Note: the PDK is modified. The flow below ran on ASAP7 with modified .lib files, in which the cells' delays, pin capacitances and power were randomly rescaled. The results are therefore not those of the original ASAP7. The other PDK files (.lef, .gds, wire RC) are unchanged.

`config.mk`:
```
export PLATFORM = asap7
export DESIGN_NAME = inverse_matrix_ctrl_flat
export DESIGN_NICKNAME = d
export VERILOG_FILES = /design/src/rtl/inverse_matrix_ctrl_if.sv /design/src/rtl/inverse_matrix_ctrl.sv /design/src/flat_wrapper.sv
export SDC_FILE = /design/constraint.sdc
export NUM_CORES = 1
export LEC_CHECK = 0
export BUFFER_PORTS_ARGS = -buffer_cell BUFx2_ASAP7_75t_R
export CAP_MARGIN = 20
export CORE_MARGIN = 1
export CORE_UTILIZATION = 58
export CORNER = WC
export CTS_CLUSTER_SIZE = 30
export DETAILED_ROUTE_END_ITERATION = 12
export PLACE_DENSITY_LB_ADDON = 0.08
export SYNTH_ARGS = -nofsm -noshare
export SYNTH_HDL_FRONTEND = slang
export SYNTH_SLANG_ARGS = --single-unit
export WC_NLDM_LIB_FILES = /design/modified/asap7sc7p5t_AO_RVT_SS_nldm_211120.lib /design/modified/asap7sc7p5t_INVBUF_RVT_SS_nldm_220122.lib /design/modified/asap7sc7p5t_OA_RVT_SS_nldm_211120.lib /design/modified/asap7sc7p5t_SIMPLE_RVT_SS_nldm_211120.lib /design/modified/asap7sc7p5t_SEQ_RVT_SS_nldm_220123.lib
```
`constraint.sdc`:
```
# times in ps, capacitances in fF
create_clock -name clk -period 380 [get_ports clk]
set_input_delay 19 -clock clk [delete_from_list [all_inputs] [get_ports clk]]
set_output_delay 19 -clock clk [all_outputs]
set_load 1 [all_outputs]
```
`src/rtl/inverse_matrix_ctrl_if.sv`:
```
`default_nettype none
// ============================================================================
//  Module  : inverse_matrix_ctrl_if
//  Brief   : Host start/status plus datapath command/response channel for
//            the Gauss-Jordan inversion sequencer.
//  Rev     : 1.0  initial release
// ============================================================================
interface inverse_matrix_ctrl_if #(
    parameter int IDX_W = 3
) ();
    logic             start;
    logic             busy;
    logic             done;
    logic             singular;
    logic             cmd_valid;
    logic             cmd_ready;
    logic [1:0]       cmd_op;
    logic [IDX_W-1:0] cmd_row;
    logic [IDX_W-1:0] cmd_pivot;
    logic             rsp_valid;
    logic             rsp_zero;

    // Sequencer side
    modport master (
        input  start, cmd_ready, rsp_valid, rsp_zero,
        output busy, done, singular, cmd_valid, cmd_op, cmd_row, cmd_pivot
    );

    // Host / datapath side
    modport slave (
        output start, cmd_ready, rsp_valid, rsp_zero,
        input  busy, done, singular, cmd_valid, cmd_op, cmd_row, cmd_pivot
    );
endinterface
`default_nettype wire

```
`src/rtl/inverse_matrix_ctrl.sv`:
```
`default_nettype none
// ============================================================================
//  Module  : inverse_matrix_ctrl
//  Brief   : Gauss-Jordan inversion sequencer. Issues PROBE/SWAP/NORM/ELIM
//            row commands one at a time and reports done/singular.
//  Options : INV_CTRL_PIVOT_EN - enables partial-pivot search (row counter,
//            SWAP command). Undefined: only row k is probed.
//  Rev     : 1.0  initial release
// ============================================================================
module inverse_matrix_ctrl #(
    parameter int N     = 3,
    parameter int IDX_W = 3
) (
    input  wire                   clk,
    input  wire                   rst_n,
    inverse_matrix_ctrl_if.master bus
);

    localparam logic [1:0] OP_PROBE = 2'b00;
`ifdef INV_CTRL_PIVOT_EN
    localparam logic [1:0] OP_SWAP  = 2'b01;
`endif
    localparam logic [1:0] OP_NORM  = 2'b10;
    localparam logic [1:0] OP_ELIM  = 2'b11;

    localparam logic [IDX_W-1:0] LAST_IDX = IDX_W'(N - 1);
    localparam logic [IDX_W-1:0] N_IDX    = IDX_W'(N);

    typedef enum logic [2:0] {
        S_IDLE  = 3'd0,
        S_PROBE = 3'd1,
`ifdef INV_CTRL_PIVOT_EN
        S_SWAP  = 3'd2,
`endif
        S_NORM  = 3'd3,
        S_ELIM  = 3'd4,
        S_FIN   = 3'd5
    } state_t;

    state_t           state;
    logic             waiting;     // 0: ISSUE phase, 1: WAIT phase
    logic [IDX_W-1:0] pivot_k;
`ifdef INV_CTRL_PIVOT_EN
    logic [IDX_W-1:0] row_cnt;
`endif

    logic [IDX_W-1:0] elim_first;
    logic [IDX_W-1:0] elim_step;
    logic [IDX_W-1:0] elim_cand;

    // Next elimination row: first row after NORM, else the row after the
    // current one, always skipping the pivot row. A value of N means done.
    always_comb begin
        elim_first = (pivot_k == '0) ? IDX_W'(1) : '0;
        elim_step  = bus.cmd_row + 1'b1;
        if (elim_step == pivot_k) begin
            elim_step = elim_step + 1'b1;
        end
        elim_cand  = (state == S_NORM) ? elim_first : elim_step;
    end

    // Sequencer state machine with registered command and status outputs
    always_ff @(posedge clk or negedge rst_n) begin
        if (!rst_n) begin
            state         <= S_IDLE;
            waiting       <= 1'b0;
            pivot_k       <= '0;
`ifdef INV_CTRL_PIVOT_EN
            row_cnt       <= '0;
`endif
            bus.busy      <= 1'b0;
            bus.done      <= 1'b0;
            bus.singular  <= 1'b0;
            bus.cmd_valid <= 1'b0;
            bus.cmd_op    <= OP_PROBE;
            bus.cmd_row   <= '0;
            bus.cmd_pivot <= '0;
        end else begin
            bus.done <= 1'b0;
            case (state)
                // FIN is the done cycle; it accepts a new start just like IDLE
                S_IDLE, S_FIN: begin
                    state <= S_IDLE;
                    if (bus.start) begin
                        pivot_k       <= '0;
`ifdef INV_CTRL_PIVOT_EN
                        row_cnt       <= '0;
`endif
                        bus.singular  <= 1'b0;
                        bus.busy      <= 1'b1;
                        state         <= S_PROBE;
                        waiting       <= 1'b0;
                        bus.cmd_valid <= 1'b1;
                        bus.cmd_op    <= OP_PROBE;
                        bus.cmd_row   <= '0;
                        bus.cmd_pivot <= '0;
                    end
                end
                default: begin
                    if (!waiting) begin
                        if (bus.cmd_ready) begin
                            bus.cmd_valid <= 1'b0;
                            waiting       <= 1'b1;
                        end
                    end else if (bus.rsp_valid) begin
                        // Default: the response launches another command
                        waiting       <= 1'b0;
                        bus.cmd_valid <= 1'b1;
                        case (state)
                            S_PROBE: begin
`ifdef INV_CTRL_PIVOT_EN
                                if (bus.rsp_zero) begin
                                    if (row_cnt == LAST_IDX) begin
                                        bus.singular  <= 1'b1;
                                        bus.cmd_valid <= 1'b0;
                                        bus.done      <= 1'b1;
                                        bus.busy      <= 1'b0;
                                        state         <= S_FIN;
                                    end else begin
                                        row_cnt     <= row_cnt + 1'b1;
                                        bus.cmd_row <= row_cnt + 1'b1;
                                    end
                                end else if (row_cnt == pivot_k) begin
                                    state         <= S_NORM;
                                    bus.cmd_op    <= OP_NORM;
                                    bus.cmd_row   <= pivot_k;
                                    bus.cmd_pivot <= pivot_k;
                                end else begin
                                    // cmd_row/cmd_pivot already hold (r, k)
                                    state      <= S_SWAP;
                                    bus.cmd_op <= OP_SWAP;
                                end
`else
                                if (bus.rsp_zero) begin
                                    bus.singular  <= 1'b1;
                                    bus.cmd_valid <= 1'b0;
                                    bus.done      <= 1'b1;
                                    bus.busy      <= 1'b0;
                                    state         <= S_FIN;
                                end else begin
                                    state         <= S_NORM;
                                    bus.cmd_op    <= OP_NORM;
                                    bus.cmd_row   <= pivot_k;
                                    bus.cmd_pivot <= pivot_k;
                                end
`endif
                            end
`ifdef INV_CTRL_PIVOT_EN
                            S_SWAP: begin
                                state         <= S_NORM;
                                bus.cmd_op    <= OP_NORM;
                                bus.cmd_row   <= pivot_k;
                                bus.cmd_pivot <= pivot_k;
                            end
`endif
                            S_NORM, S_ELIM: begin
                                if (elim_cand < N_IDX) begin
                                    state       <= S_ELIM;
                                    bus.cmd_op  <= OP_ELIM;
                                    bus.cmd_row <= elim_cand;
                                end else if (pivot_k == LAST_IDX) begin
                                    bus.cmd_valid <= 1'b0;
                                    bus.done      <= 1'b1;
                                    bus.busy      <= 1'b0;
                                    state         <= S_FIN;
                                end else begin
                                    pivot_k       <= pivot_k + 1'b1;
`ifdef INV_CTRL_PIVOT_EN
                                    row_cnt       <= pivot_k + 1'b1;
`endif
                                    state         <= S_PROBE;
                                    bus.cmd_op    <= OP_PROBE;
                                    bus.cmd_row   <= pivot_k + 1'b1;
                                    bus.cmd_pivot <= pivot_k + 1'b1;
                                end
                            end
                            default: begin
                                bus.cmd_valid <= 1'b0;
                                state         <= S_IDLE;
                            end
                        endcase
                    end
                end
            endcase
        end
    end

endmodule
`default_nettype wire
```
`src/flat_wrapper.sv`:
```
// flat-port wrapper written by rule: the top's interface ports become plain ports
module inverse_matrix_ctrl_flat 
#(
    parameter int N     = 3,
    parameter int IDX_W = 3
)
  (clk, rst_n, bus_start, bus_cmd_ready, bus_rsp_valid, bus_rsp_zero, bus_busy, bus_done, bus_singular, bus_cmd_valid, bus_cmd_op, bus_cmd_row, bus_cmd_pivot);
  inverse_matrix_ctrl_if #(.IDX_W(IDX_W)) bus_i ();
  input  wire clk;
  input  wire rst_n;
  input wire logic [$bits(bus_i.start)-1:0] bus_start;
  input wire logic [$bits(bus_i.cmd_ready)-1:0] bus_cmd_ready;
  input wire logic [$bits(bus_i.rsp_valid)-1:0] bus_rsp_valid;
  input wire logic [$bits(bus_i.rsp_zero)-1:0] bus_rsp_zero;
  output wire logic [$bits(bus_i.busy)-1:0] bus_busy;
  output wire logic [$bits(bus_i.done)-1:0] bus_done;
  output wire logic [$bits(bus_i.singular)-1:0] bus_singular;
  output wire logic [$bits(bus_i.cmd_valid)-1:0] bus_cmd_valid;
  output wire logic [$bits(bus_i.cmd_op)-1:0] bus_cmd_op;
  output wire logic [$bits(bus_i.cmd_row)-1:0] bus_cmd_row;
  output wire logic [$bits(bus_i.cmd_pivot)-1:0] bus_cmd_pivot;
  assign bus_i.start = bus_start;
  assign bus_i.cmd_ready = bus_cmd_ready;
  assign bus_i.rsp_valid = bus_rsp_valid;
  assign bus_i.rsp_zero = bus_rsp_zero;
  assign bus_busy = bus_i.busy;
  assign bus_done = bus_i.done;
  assign bus_singular = bus_i.singular;
  assign bus_cmd_valid = bus_i.cmd_valid;
  assign bus_cmd_op = bus_i.cmd_op;
  assign bus_cmd_row = bus_i.cmd_row;
  assign bus_cmd_pivot = bus_i.cmd_pivot;
  inverse_matrix_ctrl #(.N(N), .IDX_W(IDX_W)) u_core (.clk(clk), .rst_n(rst_n), .bus(bus_i));
endmodule
```
`asap7_excerpts/config.mk`:
```
# Excerpt of asap7/config.mk
# The design's config.mk overrides what is set with ?=.
export DONT_USE_CELLS          = *x1p*_ASAP7* *xp*_ASAP7*
export DONT_USE_CELLS          += SDF* ICG*
export IO_PLACER_H             ?= M4
export IO_PLACER_V             ?= M5
export MIN_ROUTING_LAYER       ?= M2
export MIN_CLK_ROUTING_LAYER   ?= M4
export MAX_ROUTING_LAYER       ?= M7
```
`asap7_excerpts/tech.lef`:
```
# Excerpt of asap7/lef/asap7_tech_1x_201209.lef
LAYER M2
  TYPE ROUTING ;
  DIRECTION HORIZONTAL ;
  WIDTH 0.018 ;
  PITCH 0.045 0.036 ;
END M2
LAYER M3
  TYPE ROUTING ;
  DIRECTION VERTICAL ;
  PITCH 0.036 ;
  WIDTH 0.018 ;
END M3
LAYER M4
  TYPE ROUTING ;
  DIRECTION HORIZONTAL ;
  PITCH 0.048 ;
  WIDTH 0.024 ;
END M4
LAYER M5
  TYPE ROUTING ;
  DIRECTION VERTICAL ;
  PITCH 0.048 ;
  WIDTH 0.024 ;
END M5
LAYER M6
  TYPE ROUTING ;
  DIRECTION HORIZONTAL ;
  PITCH 0.064 ;
  WIDTH 0.032 ;
END M6
LAYER M7
  TYPE ROUTING ;
  DIRECTION VERTICAL ;
  PITCH 0.064 ;
  WIDTH 0.032 ;
  TYPE ROUTING ;
  DIRECTION VERTICAL ;
END M7
# Excerpt of asap7/lef/asap7sc7p5t_28_R_1x_220121a.lef
SITE asap7sc7p5t
  CLASS CORE ;
  SIZE 0.054 BY 0.270 ;
END asap7sc7p5t
```
`asap7_excerpts/setRC.tcl`:
```
# Excerpt of asap7/setRC.tcl
# Resistance in kohm and capacitance in fF, per um of wire. Final timing uses extracted values instead.
set_layer_rc -layer M2 -resistance 4.62311E-02 -capacitance 1.84542E-01
set_layer_rc -layer M3 -resistance 3.63251E-02 -capacitance 1.53955E-01
set_layer_rc -layer M4 -resistance 2.03083E-02 -capacitance 1.89434E-01
set_layer_rc -layer M5 -resistance 1.93005E-02 -capacitance 1.71593E-01
set_layer_rc -layer M6 -resistance 1.18619E-02 -capacitance 1.76146E-01
set_layer_rc -layer M7 -resistance 1.25311E-02 -capacitance 1.47030E-01
set_wire_rc -signal -resistance 3.23151E-02 -capacitance 1.73323E-01
set_wire_rc -clock -resistance 5.13971E-02 -capacitance 1.44549E-01
```
`asap7_excerpts/modified/cells.lib`:
```
/* Modified .lib (not the original ASAP7 values) */
/* An excerpt, not the whole library; the values are the modified ones that the flow read. It holds,
   for a selection of cell families, the type with the most total area after synthesis (run 1). It
   also covers part of the worst setup path after layout (run 1). Delay tables are given for some
   arcs of that path, cut to the rows and columns near its slews and loads. Where several tables fit
   an arc's edges, the slowest sets its delay; tables that set no delay on this path are left out.
   Further tables are examples, with their first few index points only. Units and nominal
   conditions, the same in each file, are given once. Other cells, attributes and tables are
   omitted. */
/* /design/modified/asap7sc7p5t_AO_RVT_SS_nldm_211120.lib (modified) */
library (asap7sc7p5t_AO_RVT_SS_nldm_211120) {
  delay_model : table_lookup;
  capacitive_load_unit (1,ff);
  leakage_power_unit : "1pW";
  time_unit : "1ps";
  voltage_unit : "1V";
  nom_voltage : 0.63;
  lu_table_template (delay_template_7x7_x1) {
    variable_1 : input_net_transition;
    variable_2 : total_output_net_capacitance;
  }
  power_lut_template (power_template_7x7_x1) {
    variable_1 : input_transition_time;
    variable_2 : total_output_net_capacitance;
  }
  cell (AO21x1_ASAP7_75t_R) {
    area : 0.08748;
    leakage_power () {
      value : 2138.06;
    }
    pin (Y) {
      direction : output;
      function : "(A1 * A2) + (B)";
      internal_power () {
        related_pin : "B";
        when : "(!A1 * !A2)";
        rise_power (power_template_7x7_x1) {
          index_1 ("5, 10");
          index_2 ("0.72, 1.44, 2.88");
          values ( \
            "0.101558, 0.104889, 0.107436", \
            "0.0986161, 0.102077, 0.104863" \
          );
        }
      }
    }
    pin (A1) {
      direction : input;
      capacitance : 0.524796;
    }
    pin (A2) {
      direction : input;
      capacitance : 0.538817;
    }
    pin (B) {
      direction : input;
      capacitance : 0.539724;
    }
  }
  cell (AOI21x1_ASAP7_75t_R) {
    area : 0.11664;
    pin (Y) {
      direction : output;
      function : "(!A1 * !B) + (!A2 * !B)";
      timing () {
        related_pin : "B";
        timing_sense : negative_unate;
        timing_type : combinational;
        when : "(A1 * !A2)";
        cell_rise (delay_template_7x7_x1) {
          index_1 ("40, 80");
          index_2 ("1.44, 2.88, 5.76");
          values ( \
            "32.4821, 42.5711, 62.3864", \
            "41.4047, 54.7788, 76.1913" \
          );
        }
      }
    }
    pin (A1) {
      direction : input;
      capacitance : 1.05004;
    }
    pin (A2) {
      direction : input;
      capacitance : 0.903059;
    }
    pin (B) {
      direction : input;
      capacitance : 1.08768;
    }
  }
}
/* /design/modified/asap7sc7p5t_INVBUF_RVT_SS_nldm_220122.lib (modified) */
library (asap7sc7p5t_INVBUF_RVT_SS_nldm_211120) {
  lu_table_template (delay_template_7x7_x1) {
    variable_1 : input_net_transition;
    variable_2 : total_output_net_capacitance;
  }
  power_lut_template (power_template_7x7_x1) {
    variable_1 : input_transition_time;
    variable_2 : total_output_net_capacitance;
  }
  cell (BUFx2_ASAP7_75t_R) {
    area : 0.0729;
    leakage_power () {
      value : 2206.5;
    }
    pin (Y) {
      direction : output;
      function : "A";
      timing () {
        related_pin : "A";
        timing_sense : positive_unate;
        timing_type : combinational;
        cell_rise (delay_template_7x7_x1) {
          index_1 ("5, 10");
          index_2 ("1.44, 2.88, 5.76");
          values ( \
            "21.2342, 25.8432, 34.2479", \
            "22.8847, 27.5143, 35.8325" \
          );
        }
      }
    }
    pin (A) {
      direction : input;
      capacitance : 0.41533;
    }
  }
  cell (INVx1_ASAP7_75t_R) {
    area : 0.04374;
    leakage_power () {
      value : 735.444;
    }
    pin (Y) {
      direction : output;
      function : "!A";
      timing () {
        related_pin : "A";
        timing_sense : negative_unate;
        timing_type : combinational;
        cell_rise (delay_template_7x7_x1) {
          index_1 ("5, 10, 20");
          index_2 ("0.72, 1.44");
          values ( \
            "8.54499, 12.576", \
            "10.0667, 14.1256", \
            "13.0806, 17.2248" \
          );
        }
      }
      internal_power () {
        related_pin : "A";
        rise_power (power_template_7x7_x1) {
          index_1 ("5, 10");
          index_2 ("0.72, 1.44, 2.88");
          values ( \
            "0.114095, 0.115857, 0.117109", \
            "0.110834, 0.113344, 0.11482" \
          );
        }
      }
    }
    pin (A) {
      direction : input;
      capacitance : 0.405136;
    }
  }
}
/* /design/modified/asap7sc7p5t_OA_RVT_SS_nldm_211120.lib (modified) */
library (asap7sc7p5t_OA_RVT_SS_nldm_211120) {
  lu_table_template (delay_template_7x7_x1) {
    variable_1 : input_net_transition;
    variable_2 : total_output_net_capacitance;
  }
  cell (OA21x2_ASAP7_75t_R) {
    area : 0.10206;
    leakage_power () {
      value : 3993.09;
    }
    pin (Y) {
      direction : output;
      function : "(A1 * B) + (A2 * B)";
      timing () {
        related_pin : "A1";
        timing_sense : positive_unate;
        timing_type : combinational;
        cell_rise (delay_template_7x7_x1) {
          index_1 ("5, 10");
          index_2 ("1.44, 2.88");
          values ( \
            "24.1578, 28.7996", \
            "25.3827, 30.0309" \
          );
        }
      }
    }
    pin (A1) {
      direction : input;
      capacitance : 0.502745;
    }
    pin (A2) {
      direction : input;
      capacitance : 0.532066;
    }
    pin (B) {
      direction : input;
      capacitance : 0.520976;
    }
  }
}
/* /design/modified/asap7sc7p5t_SIMPLE_RVT_SS_nldm_211120.lib (modified) */
library (asap7sc7p5t_SIMPLE_RVT_SS_nldm_211120) {
  lu_table_template (delay_template_7x7_x1) {
    variable_1 : input_net_transition;
    variable_2 : total_output_net_capacitance;
  }
  cell (AND3x1_ASAP7_75t_R) {
    area : 0.08748;
    leakage_power () {
      value : 1372.1;
    }
    pin (Y) {
      direction : output;
      function : "(A * B * C)";
    }
    pin (A) {
      direction : input;
      capacitance : 0.526721;
    }
    pin (B) {
      direction : input;
      capacitance : 0.490688;
    }
    pin (C) {
      direction : input;
      capacitance : 0.489929;
    }
  }
  cell (AND3x2_ASAP7_75t_R) {
    area : 0.10206;
    pin (Y) {
      direction : output;
      function : "(A * B * C)";
      timing () {
        related_pin : "B";
        timing_sense : positive_unate;
        timing_type : combinational;
        cell_rise (delay_template_7x7_x1) {
          index_1 ("80, 160");
          index_2 ("2.88, 5.76");
          values ( \
            "66.1688, 77.5806", \
            "80.3048, 91.895" \
          );
        }
      }
    }
    pin (A) {
      direction : input;
      capacitance : 0.526145;
    }
    pin (B) {
      direction : input;
      capacitance : 0.489103;
    }
    pin (C) {
      direction : input;
      capacitance : 0.520533;
    }
  }
  cell (NAND2x1_ASAP7_75t_R) {
    area : 0.08748;
    leakage_power () {
      value : 1550.25;
    }
    pin (Y) {
      direction : output;
      function : "(!A) + (!B)";
      timing () {
        related_pin : "A";
        timing_sense : negative_unate;
        timing_type : combinational;
        cell_rise (delay_template_7x7_x1) {
          index_1 ("5, 10");
          index_2 ("0.72, 1.44, 2.88");
          values ( \
            "12.8318, 16.9005, 24.8667", \
            "14.2412, 18.345, 26.3441" \
          );
        }
      }
    }
    pin (A) {
      direction : input;
      capacitance : 0.952646;
    }
    pin (B) {
      direction : input;
      capacitance : 0.952177;
    }
  }
  cell (NOR2x1_ASAP7_75t_R) {
    area : 0.08748;
    leakage_power () {
      value : 2366.93;
    }
    pin (Y) {
      direction : output;
      function : "(!A * !B)";
      timing () {
        related_pin : "A";
        timing_sense : negative_unate;
        timing_type : combinational;
        cell_rise (delay_template_7x7_x1) {
          index_1 ("5, 10");
          index_2 ("0.72, 1.44");
          values ( \
            "11.0163, 14.6899", \
            "12.3057, 16.0065" \
          );
        }
      }
    }
    pin (A) {
      direction : input;
      capacitance : 0.836782;
    }
    pin (B) {
      direction : input;
      capacitance : 0.850532;
    }
  }
  cell (OR3x1_ASAP7_75t_R) {
    area : 0.08748;
    leakage_power () {
      value : 1718.49;
    }
    pin (Y) {
      direction : output;
      function : "(A) + (B) + (C)";
    }
    pin (A) {
      direction : input;
      capacitance : 0.384425;
    }
    pin (B) {
      direction : input;
      capacitance : 0.357632;
    }
    pin (C) {
      direction : input;
      capacitance : 0.357997;
    }
  }
  cell (OR3x2_ASAP7_75t_R) {
    area : 0.10206;
    pin (Y) {
      direction : output;
      function : "(A) + (B) + (C)";
      timing () {
        related_pin : "B";
        timing_sense : positive_unate;
        timing_type : combinational;
        cell_rise (delay_template_7x7_x1) {
          index_1 ("20, 40, 80");
          index_2 ("2.88, 5.76, 11.52");
          values ( \
            "20.6206, 26.5599, 38.1329", \
            "24.7788, 30.7108, 42.2908", \
            "30.782, 36.7356, 48.3835" \
          );
        }
      }
    }
    pin (A) {
      direction : input;
      capacitance : 0.384818;
    }
    pin (B) {
      direction : input;
      capacitance : 0.356132;
    }
    pin (C) {
      direction : input;
      capacitance : 0.376807;
    }
  }
  cell (TIEHIx1_ASAP7_75t_R) {
    area : 0.04374;
    leakage_power () {
      value : 1.06081;
    }
    pin (H) {
      direction : output;
      function : "1";
    }
  }
  cell (XOR2x2_ASAP7_75t_R) {
    area : 0.16038;
    leakage_power () {
      value : 5167.7;
    }
    pin (Y) {
      direction : output;
      function : "(A * !B) + (!A * B)";
      timing () {
        related_pin : "A";
        timing_sense : positive_unate;
        timing_type : combinational;
        when : "!B";
        cell_rise (delay_template_7x7_x1) {
          index_1 ("5, 10");
          index_2 ("1.44, 2.88, 5.76");
          values ( \
            "30.7768, 36.4654, 46.2668", \
            "32.1338, 37.8103, 47.6048" \
          );
        }
      }
    }
    pin (A) {
      direction : input;
      capacitance : 0.79642;
    }
    pin (B) {
      direction : input;
      capacitance : 0.847087;
    }
  }
}
/* /design/modified/asap7sc7p5t_SEQ_RVT_SS_nldm_220123.lib (modified) */
library (asap7sc7p5t_SEQ_RVT_SS_nldm_220123) {
  lu_table_template (delay_template_7x7) {
    variable_1 : input_net_transition;
    variable_2 : total_output_net_capacitance;
  }
  power_lut_template (passive_power_template_7x1) {
    variable_1 : input_transition_time;
  }
  cell (DFFASRHQNx1_ASAP7_75t_R) {
    area : 0.37908;
    leakage_power () {
      value : 4805.27;
    }
    pin (QN) {
      direction : output;
      function : "IQN";
      timing () {
        related_pin : "CLK";
        timing_sense : non_unate;
        timing_type : rising_edge;
        cell_rise (delay_template_7x7) {
          index_1 ("10, 20, 40");
          index_2 ("1.44, 2.88");
          values ( \
            "54.6551, 63.2814", \
            "57.0398, 65.6672", \
            "61.4698, 70.0954" \
          );
        }
      }
    }
    pin (CLK) {
      direction : input;
      capacitance : 0.295108;
      internal_power () {
        when : "(!D * !RESETN * !SETN * !QN)";
        rise_power (passive_power_template_7x1) {
          index_1 ("5, 10");
          values ( \
            "0.318402, 0.316044" \
          );
        }
      }
    }
    pin (D) {
      direction : input;
      capacitance : 0.358911;
    }
    pin (RESETN) {
      direction : input;
      capacitance : 0.478737;
    }
    pin (SETN) {
      direction : input;
      capacitance : 0.697959;
    }
    ff (IQN,IQNN) {
      clear : "!SETN";
      clocked_on : "CLK";
      next_state : "!D";
      preset : "!RESETN";
    }
  }
}
```
Results with the modified .lib:
Cells and area after synthesis (run 1), for the excerpt's cell types
{"cell_type": "DFFASRHQNx1", "n": 19, "area_um2": 7.203}
{"cell_type": "AO21x1", "n": 14, "area_um2": 1.225}
{"cell_type": "INVx1", "n": 21, "area_um2": 0.919}
{"cell_type": "NAND2x1", "n": 10, "area_um2": 0.875}
{"cell_type": "OA21x2", "n": 8, "area_um2": 0.816}
{"cell_type": "AND3x1", "n": 9, "area_um2": 0.787}
{"cell_type": "OR3x1", "n": 9, "area_um2": 0.787}
{"cell_type": "AOI21x1", "n": 6, "area_um2": 0.700}
{"cell_type": "XOR2x2", "n": 3, "area_um2": 0.481}
{"cell_type": "BUFx2", "n": 4, "area_um2": 0.292}
{"cell_type": "NOR2x1", "n": 3, "area_um2": 0.262}
{"cell_type": "AND3x2", "n": 1, "area_um2": 0.102}
{"cell_type": "OR3x2", "n": 1, "area_um2": 0.102}
{"cell_type": "TIEHIx1", "n": 1, "area_um2": 0.044}
{"cell_type": "types not in the excerpt (22)", "n": 45, "area_um2": 5.847}
{"cell_type": "all cells", "n": 154, "area_um2": 20.441}

Slew, load and delay along the final worst setup path (run 1)
With extracted wires. A load is pins plus wire; the timer also models wire resistance, so a delay can differ from the table's value at that load.
{"block": "layout_launch", "path_type": "flip-flop to flip-flop", "launch_clock_arrival_ps": 54.3}
{"cell_type": "DFFASRHQNx1", "pins": "CLK to QN", "edges": "rise to rise", "input_wire_delay_ps": 0.0, "input_transition_ps": 37.4, "fanout": 3, "load_cap_fF": 2.11, "cell_delay_ps": 64.8}
{"cell_type": "OR3x2", "pins": "B to Y", "edges": "rise to rise", "input_wire_delay_ps": 0.4, "input_transition_ps": 33.4, "fanout": 3, "load_cap_fF": 3.15, "cell_delay_ps": 23.9}
{"cell_type": "AOI211x1", "pins": "A2 to Y", "edges": "rise to fall", "input_wire_delay_ps": 0.1, "input_transition_ps": 17.6, "fanout": 2, "load_cap_fF": 1.83, "cell_delay_ps": 37.1}
{"cell_type": "AOI21x1", "pins": "B to Y", "edges": "fall to rise", "input_wire_delay_ps": 0.1, "input_transition_ps": 57.1, "fanout": 5, "load_cap_fF": 4.21, "cell_delay_ps": 56.8}
{"cell_type": "AND3x2", "pins": "B to Y", "edges": "rise to rise", "input_wire_delay_ps": 1.1, "input_transition_ps": 83.3, "fanout": 3, "load_cap_fF": 2.93, "cell_delay_ps": 66.7}
{"cell_type": "AND5x1", "pins": "D to Y", "edges": "rise to rise", "input_wire_delay_ps": 0.5, "input_transition_ps": 35.4, "fanout": 1, "load_cap_fF": 0.75, "cell_delay_ps": 65.5}
{"cell_type": "AO221x2", "pins": "C to Y", "edges": "rise to rise", "input_wire_delay_ps": 0.1, "input_transition_ps": 26.5, "fanout": 1, "load_cap_fF": 0.55, "cell_delay_ps": 35.9}
{"block": "layout_path_end", "t_arrival_ps": 407.2, "t_required_ps": 420.3, "path_slack_ps": 13.1}

Results with the modified .lib:
==> results.cfg, run 1 <==
[setup_path]
worstSetupEndpointType = flip-flop
reg2regPathDepth = 6
arrival_ps = 407
rr_startpoint = u_core.pivot_k[1]
reg2reg_slack_ps = 13
crit_type = flip-flop to flip-flop
crit_end = u_core.pivot_k[1]
crit_required_ps = 420
critPathLaunch = u_core.pivot_k[1]
r2r_end = u_core.pivot_k[1]
worst_setup_path_start_kind = flip-flop
cp_max_fo = 5

[clock_tree]
clk_pin_slew_ps = 37
clk-insertion-delay-late_ps = 54
cts_max_level = 1
cts.path.max_buffers = 2
cts_resized = 0
clkSinkCount = 19
root_buffer = BUFx2
cts_buffers = 3
cts_tree = done

[die]
pin_count = 18
start_util = 0.6125
rows = 21
fp.coreArea_um2 = 33.37
die_x_um = 7.936
die_area_um2 = 62.98
die_h_um = 7.936

[logic_synthesis]
syn_area_um2 = 20.44
yosysSeqAreaShare = 0.3524
async_reset_ff_frac = 1.000
synth_seq_cells = 19
synthFlopType = DFFASRHQNx1
syn_inst = 154
synth.distinct_cells = 36
avgSynthCellArea_um2 = 0.1327
synth_area_leader_cell = DFFASRHQNx1
ys_top_cells_by_area = DFFASRHQNx1, AO21x1, INVx1
synth_top_area_frac = 0.3524
synth_warnings = 1

[drt]
wl_m2_um = 136
drt_first_pass_iters = 2
dr_wl_m3_um = 218
drc = 0
vias = 1669
ant_nets = 0
wl_per_cell_um = 1.737
first_iter_violations = 23
viasPerCell = 6.868
wl_m4_um = 53
drt_wl_total_um = 422

[global_route]
grt_pass1_wl_um = 706
grt_overflow = 0
grt.total_usage = 0.09006
grt_max_degree = 14
grt_pass1_vias = 1602

[sta]
worst-slew-pin-transition_ps = 83.33
rsz0062_at_grt = false
tns_ps = 0
slew_headroom = 0.7396
slew_viol_final = 0
fmax_mhz = 2726
setup_violations = 0
finalHoldViolCount = 0
period_needed_ps = 366.9
clock_skew_ps = 4.814
period_share = 0.9655

[finish]
design_area_um2 = 24.54
area_growth_pct = 20.04
final_common_cell = BUFx2
antenna_cells = 0
fin_nets = 208
instances_no_fill = 243
layout_common_cells = BUFx2, INVx1, DFFASRHQNx1, TIEHIx1, AO21x1
drive_gt1_frac = 0.3433

[placed_design]
dpl_cell_area_um2 = 23.98
portBuffers = 17
place.gp.congestion = 0.5148
dp_hpwl_um = 334.1
place_inst = 235

[run_status]
status = completed

[power]
finalPower_mw = 0.4228
p_int_mw = 0.2754
clkPwrFrac = 0.045
seq_power_share = 0.290
power_switching_mw = 0.1471
combinationalPowerShare = 0.666
power_density_nw_per_um2 = 17230
p_leak_nw = 307.4
switching_share = 0.3479
vdd_drop_max_v = 0.01114

[hold_path]
hp-class = input pin to flip-flop

[run]
drv_cap = 0
kinds of logic (layout without fill, tap and decap cells):
kind of cell           after synthesis  count (layout)  share of synthesized area
XOR/XNOR                             4               4                    0.03138
buffers and inverters               29              58                    0.08203
flip-flops                          19              19                     0.3524
other                                1              19                   0.002140
AND/OR/NAND/NOR                     51              51                     0.2361
AO/OA/AOI/OAI                       50              50                     0.2960
final cells by class:
class | count | area, um2
Multi-Input combinational cell | 105 | 11.52
Fill cell | 192 | 8.835
Tap cell | 42 | 1.225
Timing Repair Buffer | 33 | 2.581
Clock inverter | 1 | 0.04374
Clock buffer | 3 | 0.2187
Sequential cell | 19 | 7.203
Inverter | 21 | 0.9185
Tie cell | 19 | 0.8311
cells in the mapped netlist, types with 4 or more instances:
library cell,number
OR4x1,4
NAND2x1,10
AOI21x1,6
AO21x1,14
INVx1,21
AND3x1,9
OAI22x1,4
BUFx2,4
AND2x2,7
DFFASRHQNx1,19
OR3x1,9
OA21x2,8
power groups by stage:
stage	clock network (mW)	registers, mW	logic [mW]
finish	0.0189	0.122	0.281
floorplan	0	0.118	0.236
detailed placement	0	0.125	0.278
global placement	0	0.124	0.275
CTS	0.0188	0.123	0.279
global route	0.0205	0.124	0.291
worst min-delay path by stage:
stage,from,end,slack [ps],cells past startpoint
finish,bus_cmd_ready,u_core.waiting,0.8,3
global route,bus_cmd_ready,u_core.waiting,0.09,3
CTS,bus_cmd_ready,u_core.waiting,1,3
detailed placement,rst_n,u_core.state[0],42,1
global placement,rst_n,u_core.state[1],41,1
floorplan,rst_n,u_core.bus.busy,0.9,0
through the flow:
step,util,worst slack (ps),hold slack (ps)
2_1_floorplan,-,27.22,0.9213
3_3_place_gp,0.7187,32.86,41.25
3_5_place_dp,0.7187,23.14,42.15
4_1_cts,0.7353,20.93,1.436
5_1_grt,0.7353,10.49,0.09247
6_report,0.7353,13.12,0.7578
worst max-delay path, stage by stage, from the launching register on:
cell and delay, ps:
DFFASRHQNx1 65, OR3x2 24, AOI211x1 37, AOI21x1 57, AND3x2 67, AND5x1 66
AO221x2 36
flip-flops by register name (all words and copies together), names as in the netlist:
name                  cells
u_core.bus.cmd_pivot      3
u_core.bus.cmd_row        3
u_core.pivot_k            3
u_core.state              3
u_core.bus.cmd_op         2
u_core.bus.busy           1
u_core.bus.cmd_valid      1
u_core.bus.done           1
u_core.bus.singular       1
u_core.waiting            1
timing repair:
action                    CTS  global route
setup buffers               0             0
hold buffers                4             0
hold endpoints to repair   20             0
metal layers:
layer  share of wire  global-route usage  vias up
M1                 -                   -      616
M2              0.32              0.1907      894
M3              0.52              0.1998      142
M4              0.13             0.02204       17
M5             0.031             0.02357        0
M6                 0                   0        0
M7                 0                   0        -
No activity file was read; power rests on OpenSTA's default activity.
==> inputs of run 2 (changes only) <==
==> constraint.sdc (replaced) <==
# times in ps, capacitances in fF
create_clock -name clk -period 380 [get_ports clk]
set_input_delay 38 -clock clk [delete_from_list [all_inputs] [get_ports clk]]
set_output_delay 38 -clock clk [all_outputs]
set_load 1 [all_outputs]
Results with the modified .lib:
==> results.cfg, run 2 (same netlist as run 1, synthesis figures left out) <==
[drt]
ant_nets = 0
drt_first_pass_iters = 2
drc = 0
first_iter_violations = 8
vias = 1668
drt_wl_total_um = 415
wl_per_cell_um = 1.729
viasPerCell = 6.950

[clock_tree]
cts_tree = done
clkSinkCount = 19
cts.path.max_buffers = 2
clk-insertion-delay-late_ps = 54
root_buffer = BUFx2
cts_resized = 0
cts_max_level = 1
clk_pin_slew_ps = 37
cts_buffers = 3
cts_setup_buffers = 0

[finish]
fin_util = 0.7287
antenna_cells = 0
fin_nets = 205
drive_gt1_frac = 0.3333
fillers = 185
instances_no_fill = 240
layout_common_cells = INVx1, BUFx2, DFFASRHQNx1, TIEHIx1, AO21x1
area_growth_pct = 18.97
final_common_cell = INVx1
design_area_um2 = 24.32

[global_route]
grt_overflow = 0
grt_pass1_vias = 1569
grt_pass1_wl_um = 691
grt_max_degree = 20
grt.total_usage = 0.08827

[power]
power_density_nw_per_um2 = 17340
vdd_drop_max_v = 0.01113
p_leak_nw = 304.1

[sta]
clock_skew_ps = 4.556
holdWs_ps = 12.71
period_share = 0.9617
period_needed_ps = 365.4
slew_viol_final = 0
rsz0062_at_grt = false
fmax_mhz = 2737
finalHoldViolCount = 0
slew_headroom = 0.7398
worst-slew-pin-transition_ps = 83.26
setup_violations = 0
tns_ps = 0

[setup_path]
reg2reg_slack_ps = 15
slowest_stage = AND3x2
crit_required_ps = 420
rr_startpoint = u_core.pivot_k[1]
r2r_end = u_core.pivot_k[1]
arrival_ps = 405
worst-path-buf-inv = 0
cp_slowest_stage_delay_ps = 67
crit_end = u_core.pivot_k[1]
worstSetupEndpointType = flip-flop
crit_cells = 6
worst_setup_path_start_kind = flip-flop
reg2regPathDepth = 6
cp_max_fo = 5
crit_type = flip-flop to flip-flop
crit_chain = OR3x2 > AOI211x1 > AOI21x1 > AND3x2 > AND5x1 > AO221x2
cp_top_family = simple AND/OR/NAND/NOR gates
critPathLaunch = u_core.pivot_k[1]

[run]
drv_cap = 0

[die]
die_area_um2 = 62.98
die_h_um = 7.936
pin_count = 18
fp.coreArea_um2 = 33.37
die_x_um = 7.936
start_util = 0.6125
rows = 21

[run_status]
status = completed

[placed_design]
place.gp.congestion = 0.5148
place_inst = 235
portBuffers = 17
dp_hpwl_um = 334.1
dpl_cell_area_um2 = 23.98

[hold_path]
hp-class = input pin to flip-flop
==> run 2: cell types whose count changed in the layout (fill, tap and decap cells not counted), sizes merged <==
cell and change:
BUF -3
==> run 2: worst reg2reg max path, stage delays in order (launching register included) <==
cell and delay [ps]:
DFFASRHQNx1 64, OR3x2 24, AOI211x1 37, AOI21x1 56
AND3x2 67, AND5x1 66, AO221x2 36
==> run 2: per-layer routing <==
layer	routed length, um	track usage	share of wire
M2	136	0.1871	0.33
M3	214	0.1956	0.52
M7	0	0	0
M4	50	0.02273	0.12
M5	13	0.02214	0.031
M6	0	0	0
==> run 2: how the worst min path moves through the flow <==
stage / slack (ps) / depth (start not counted) / from / endpoint
after floorplan: 20 / 0 / rst_n / u_core.bus.busy
after global placement: 57 / 1 / u_core.bus.cmd_pivot[0] / u_core.bus.cmd_pivot[0]
after detailed placement: 57 / 1 / u_core.bus.cmd_pivot[0] / u_core.bus.cmd_pivot[0]
after CTS: 13 / 3 / bus_rsp_zero / u_core.state[1]
after global routing: 12 / 3 / bus_rsp_zero / u_core.state[1]
final: 13 / 3 / bus_rsp_zero / u_core.state[1]
==> run 2: per-stage QoR <==
step / setup WS (ps) / power [mW]
5_1_grt: 10.50 / 0.4349
2_1_floorplan: 27.22 / 0.3542
6_report: 14.57 / 0.4217
4_1_cts: 20.93 / 0.4204
3_5_place_dp: 23.14 / 0.4025
3_3_place_gp: 32.86 / 0.3990
==> run 2: area by class of cell <==
type,count,area (um2),share of cell area
timing repair buffer,30,2.362,0.09712
clock buffer,3,0.2187,0.008993
tie,19,0.8311,0.03417
tap,42,1.225,0.05036
clock inverter,1,0.04374,0.001799
inverter,21,0.9185,0.03777
multi-input combinational,105,11.52,0.4736
sequential,19,7.203,0.2962
==> run 2: repair_timing <==
item,4_1_cts,5_1_grt
hold buffers,1,0
endpoints found under the hold margin,13,0
setup endpoints to repair,0,0
==> run 2: power breakdown <==
part	switching, mW	leakage [nW]	total, mW	internal (mW)
sequential	0.0155	51.0	0.122	0.107
combinational	0.119	249	0.280	0.161
clock	0.0114	3.68	0.0189	0.00752
==> inputs of run 3 (changes only) <==
--- a/config.mk
+++ b/config.mk
@@ -7,8 +7,10 @@
 export LEC_CHECK = 0
 export BUFFER_PORTS_ARGS = -buffer_cell BUFx2_ASAP7_75t_R
 export CAP_MARGIN = 20
+export CELL_PAD_IN_SITES_DETAIL_PLACEMENT = 1
+export CELL_PAD_IN_SITES_GLOBAL_PLACEMENT = 1
 export CORE_MARGIN = 1
-export CORE_UTILIZATION = 58
+export CORE_UTILIZATION = 46
 export CORNER = WC
 export CTS_CLUSTER_SIZE = 30
 export DETAILED_ROUTE_END_ITERATION = 12
Results with the modified .lib:
==> results.cfg, run 3 (same netlist as run 1, synthesis figures left out) <==
[global_route]
top_usage_layer = M3
grt.total_usage = 0.07925
gr-usage-m2 = 0.1682
grt_pass1_wl_um = 748
use_m3 = 0.1722
grt_overflow = 0
grt_pass1_vias = 1506
m4_usage = 0.01621
grt_max_degree = 20

[setup_path]
critPathLaunch = u_core.state[2]
reg2regPathDepth = 6
arrival_ps = 404
crit_end = u_core.bus.cmd_row[2]
crit_required_ps = 418
crit_type = flip-flop to flip-flop
reg2reg_slack_ps = 15
worst_setup_path_start_kind = flip-flop
rr_startpoint = u_core.state[2]
cp_max_fo = 9
r2r_end = u_core.bus.cmd_row[2]
worstSetupEndpointType = flip-flop

[sta]
slew_headroom = 0.7317
holdWs_ps = 10.67
period_needed_ps = 365.4
worst-slew-pin-transition_ps = 85.85
period_share = 0.9616
setup_violations = 0
finalHoldViolCount = 0
setup_ws_ps = 14.60
rsz0062_at_grt = false
fmax_mhz = 2737
slew_viol_final = 0
clock_skew_ps = 3.848
tns_ps = 0

[clock_tree]
root_buffer = BUFx2
clkSinkCount = 19
cts.path.max_buffers = 2
clk-insertion-delay-late_ps = 54
cts_setup_buffers = 0
cts_tree = done
cts_max_level = 1
cts_buffers = 3
clk_pin_slew_ps = 36

[finish]
layout_common_cells = INVx1, BUFx2, DFFASRHQNx1, TIEHIx1, AO21x1
drive_gt1_frac = 0.3333
final_common_cell = INVx1
fin_nets = 205
area_growth_pct = 19.83
design_area_um2 = 24.49
antenna_cells = 0

[placed_design]
dp_hpwl_um = 375
portBuffers = 17
place.gp.congestion = 0.4924
place_ws_ps = 16.27
dpl_cell_area_um2 = 24.16

[die]
die_area_um2 = 75.10
start_util = 0.4788
pin_count = 18
die_h_um = 8.666
rows = 24
fp.coreArea_um2 = 42.69
die_x_um = 8.666

[run]
drv_cap = 0

[drt]
drc = 0
viasPerCell = 6.549
wl_per_cell_um = 1.907
drt_first_pass_iters = 3
drt_wl_total_um = 469
vias = 1611
first_iter_violations = 26
ant_nets = 0

[power]
vdd_drop_max_v = 0.002843
p_leak_nw = 303.6
power_density_nw_per_um2 = 17270
finalPower_mw = 0.4230

[hold_path]
hp-class = input pin to flip-flop
hold_depth = 3
hold_start = bus_rsp_zero

[run_status]
status = completed
## run 3: cell counts in the layout (fill, tap and decap cells not counted)
No cell type changed its count.
## run 3: worst max-delay path, cell delays in order, from the launching register on
cell	delay, ps
DFFASRHQNx1	80
XNOR2x2	57
AND3x1	49
OA211x2	46
OA31x2	62
NAND2x1	33
OAI22x1	19
## run 3: repair_timing
item                                    CTS  global route
endpoints found under the hold margin    13             0
endpoints found under the setup margin    0             0
resized for setup                         0             0
hold buffers                              1             0
## run 3: layer usage
metal	part of all wire	vias up	routed length (um)
M1	-	610	-
M2	0.35	890	164
M3	0.54	96	253
M4	0.083	15	39
M5	0.023	0	11
M6	0	0	0
M7	0	-	0
## run 3: final cells by class
class | instances | area (um2)
clock buffer | 3 | 0.2187
clock inverter | 1 | 0.04374
fill | 334 | 18.20
inverter | 21 | 0.9185
multi-input combinational | 105 | 11.52
sequential | 19 | 7.203
tap | 48 | 1.400
tie | 19 | 0.8311
timing repair buffer | 30 | 2.362
## run 3: per-stage QoR
| step | utilization | instances |
|---|---|---|
| 6_report | 0.5738 | 246 |
| 5_1_grt | 0.5738 | 246 |
| 4_1_cts | 0.5738 | 246 |
| 3_5_place_dp | 0.5659 | 241 |
| 3_3_place_gp | 0.5659 | 241 |
| 2_1_floorplan | - | 172 |
## run 3: worst min-delay path by stage
stage	to	slack, ps
floorplan	u_core.bus.busy	20
global placement	u_core.bus.cmd_pivot[0]	57
detailed placement	u_core.bus.cmd_pivot[0]	58
CTS	u_core.state[1]	10
global route	u_core.state[1]	10
finish	u_core.state[1]	11
## run 3: power by group
group	internal, mW	switching [mW]	leakage [nW]
clock	0.00752	0.0114	3.68
combinational	0.160	0.121	249
sequential	0.107	0.0155	51.0
total	0.274	0.148	304
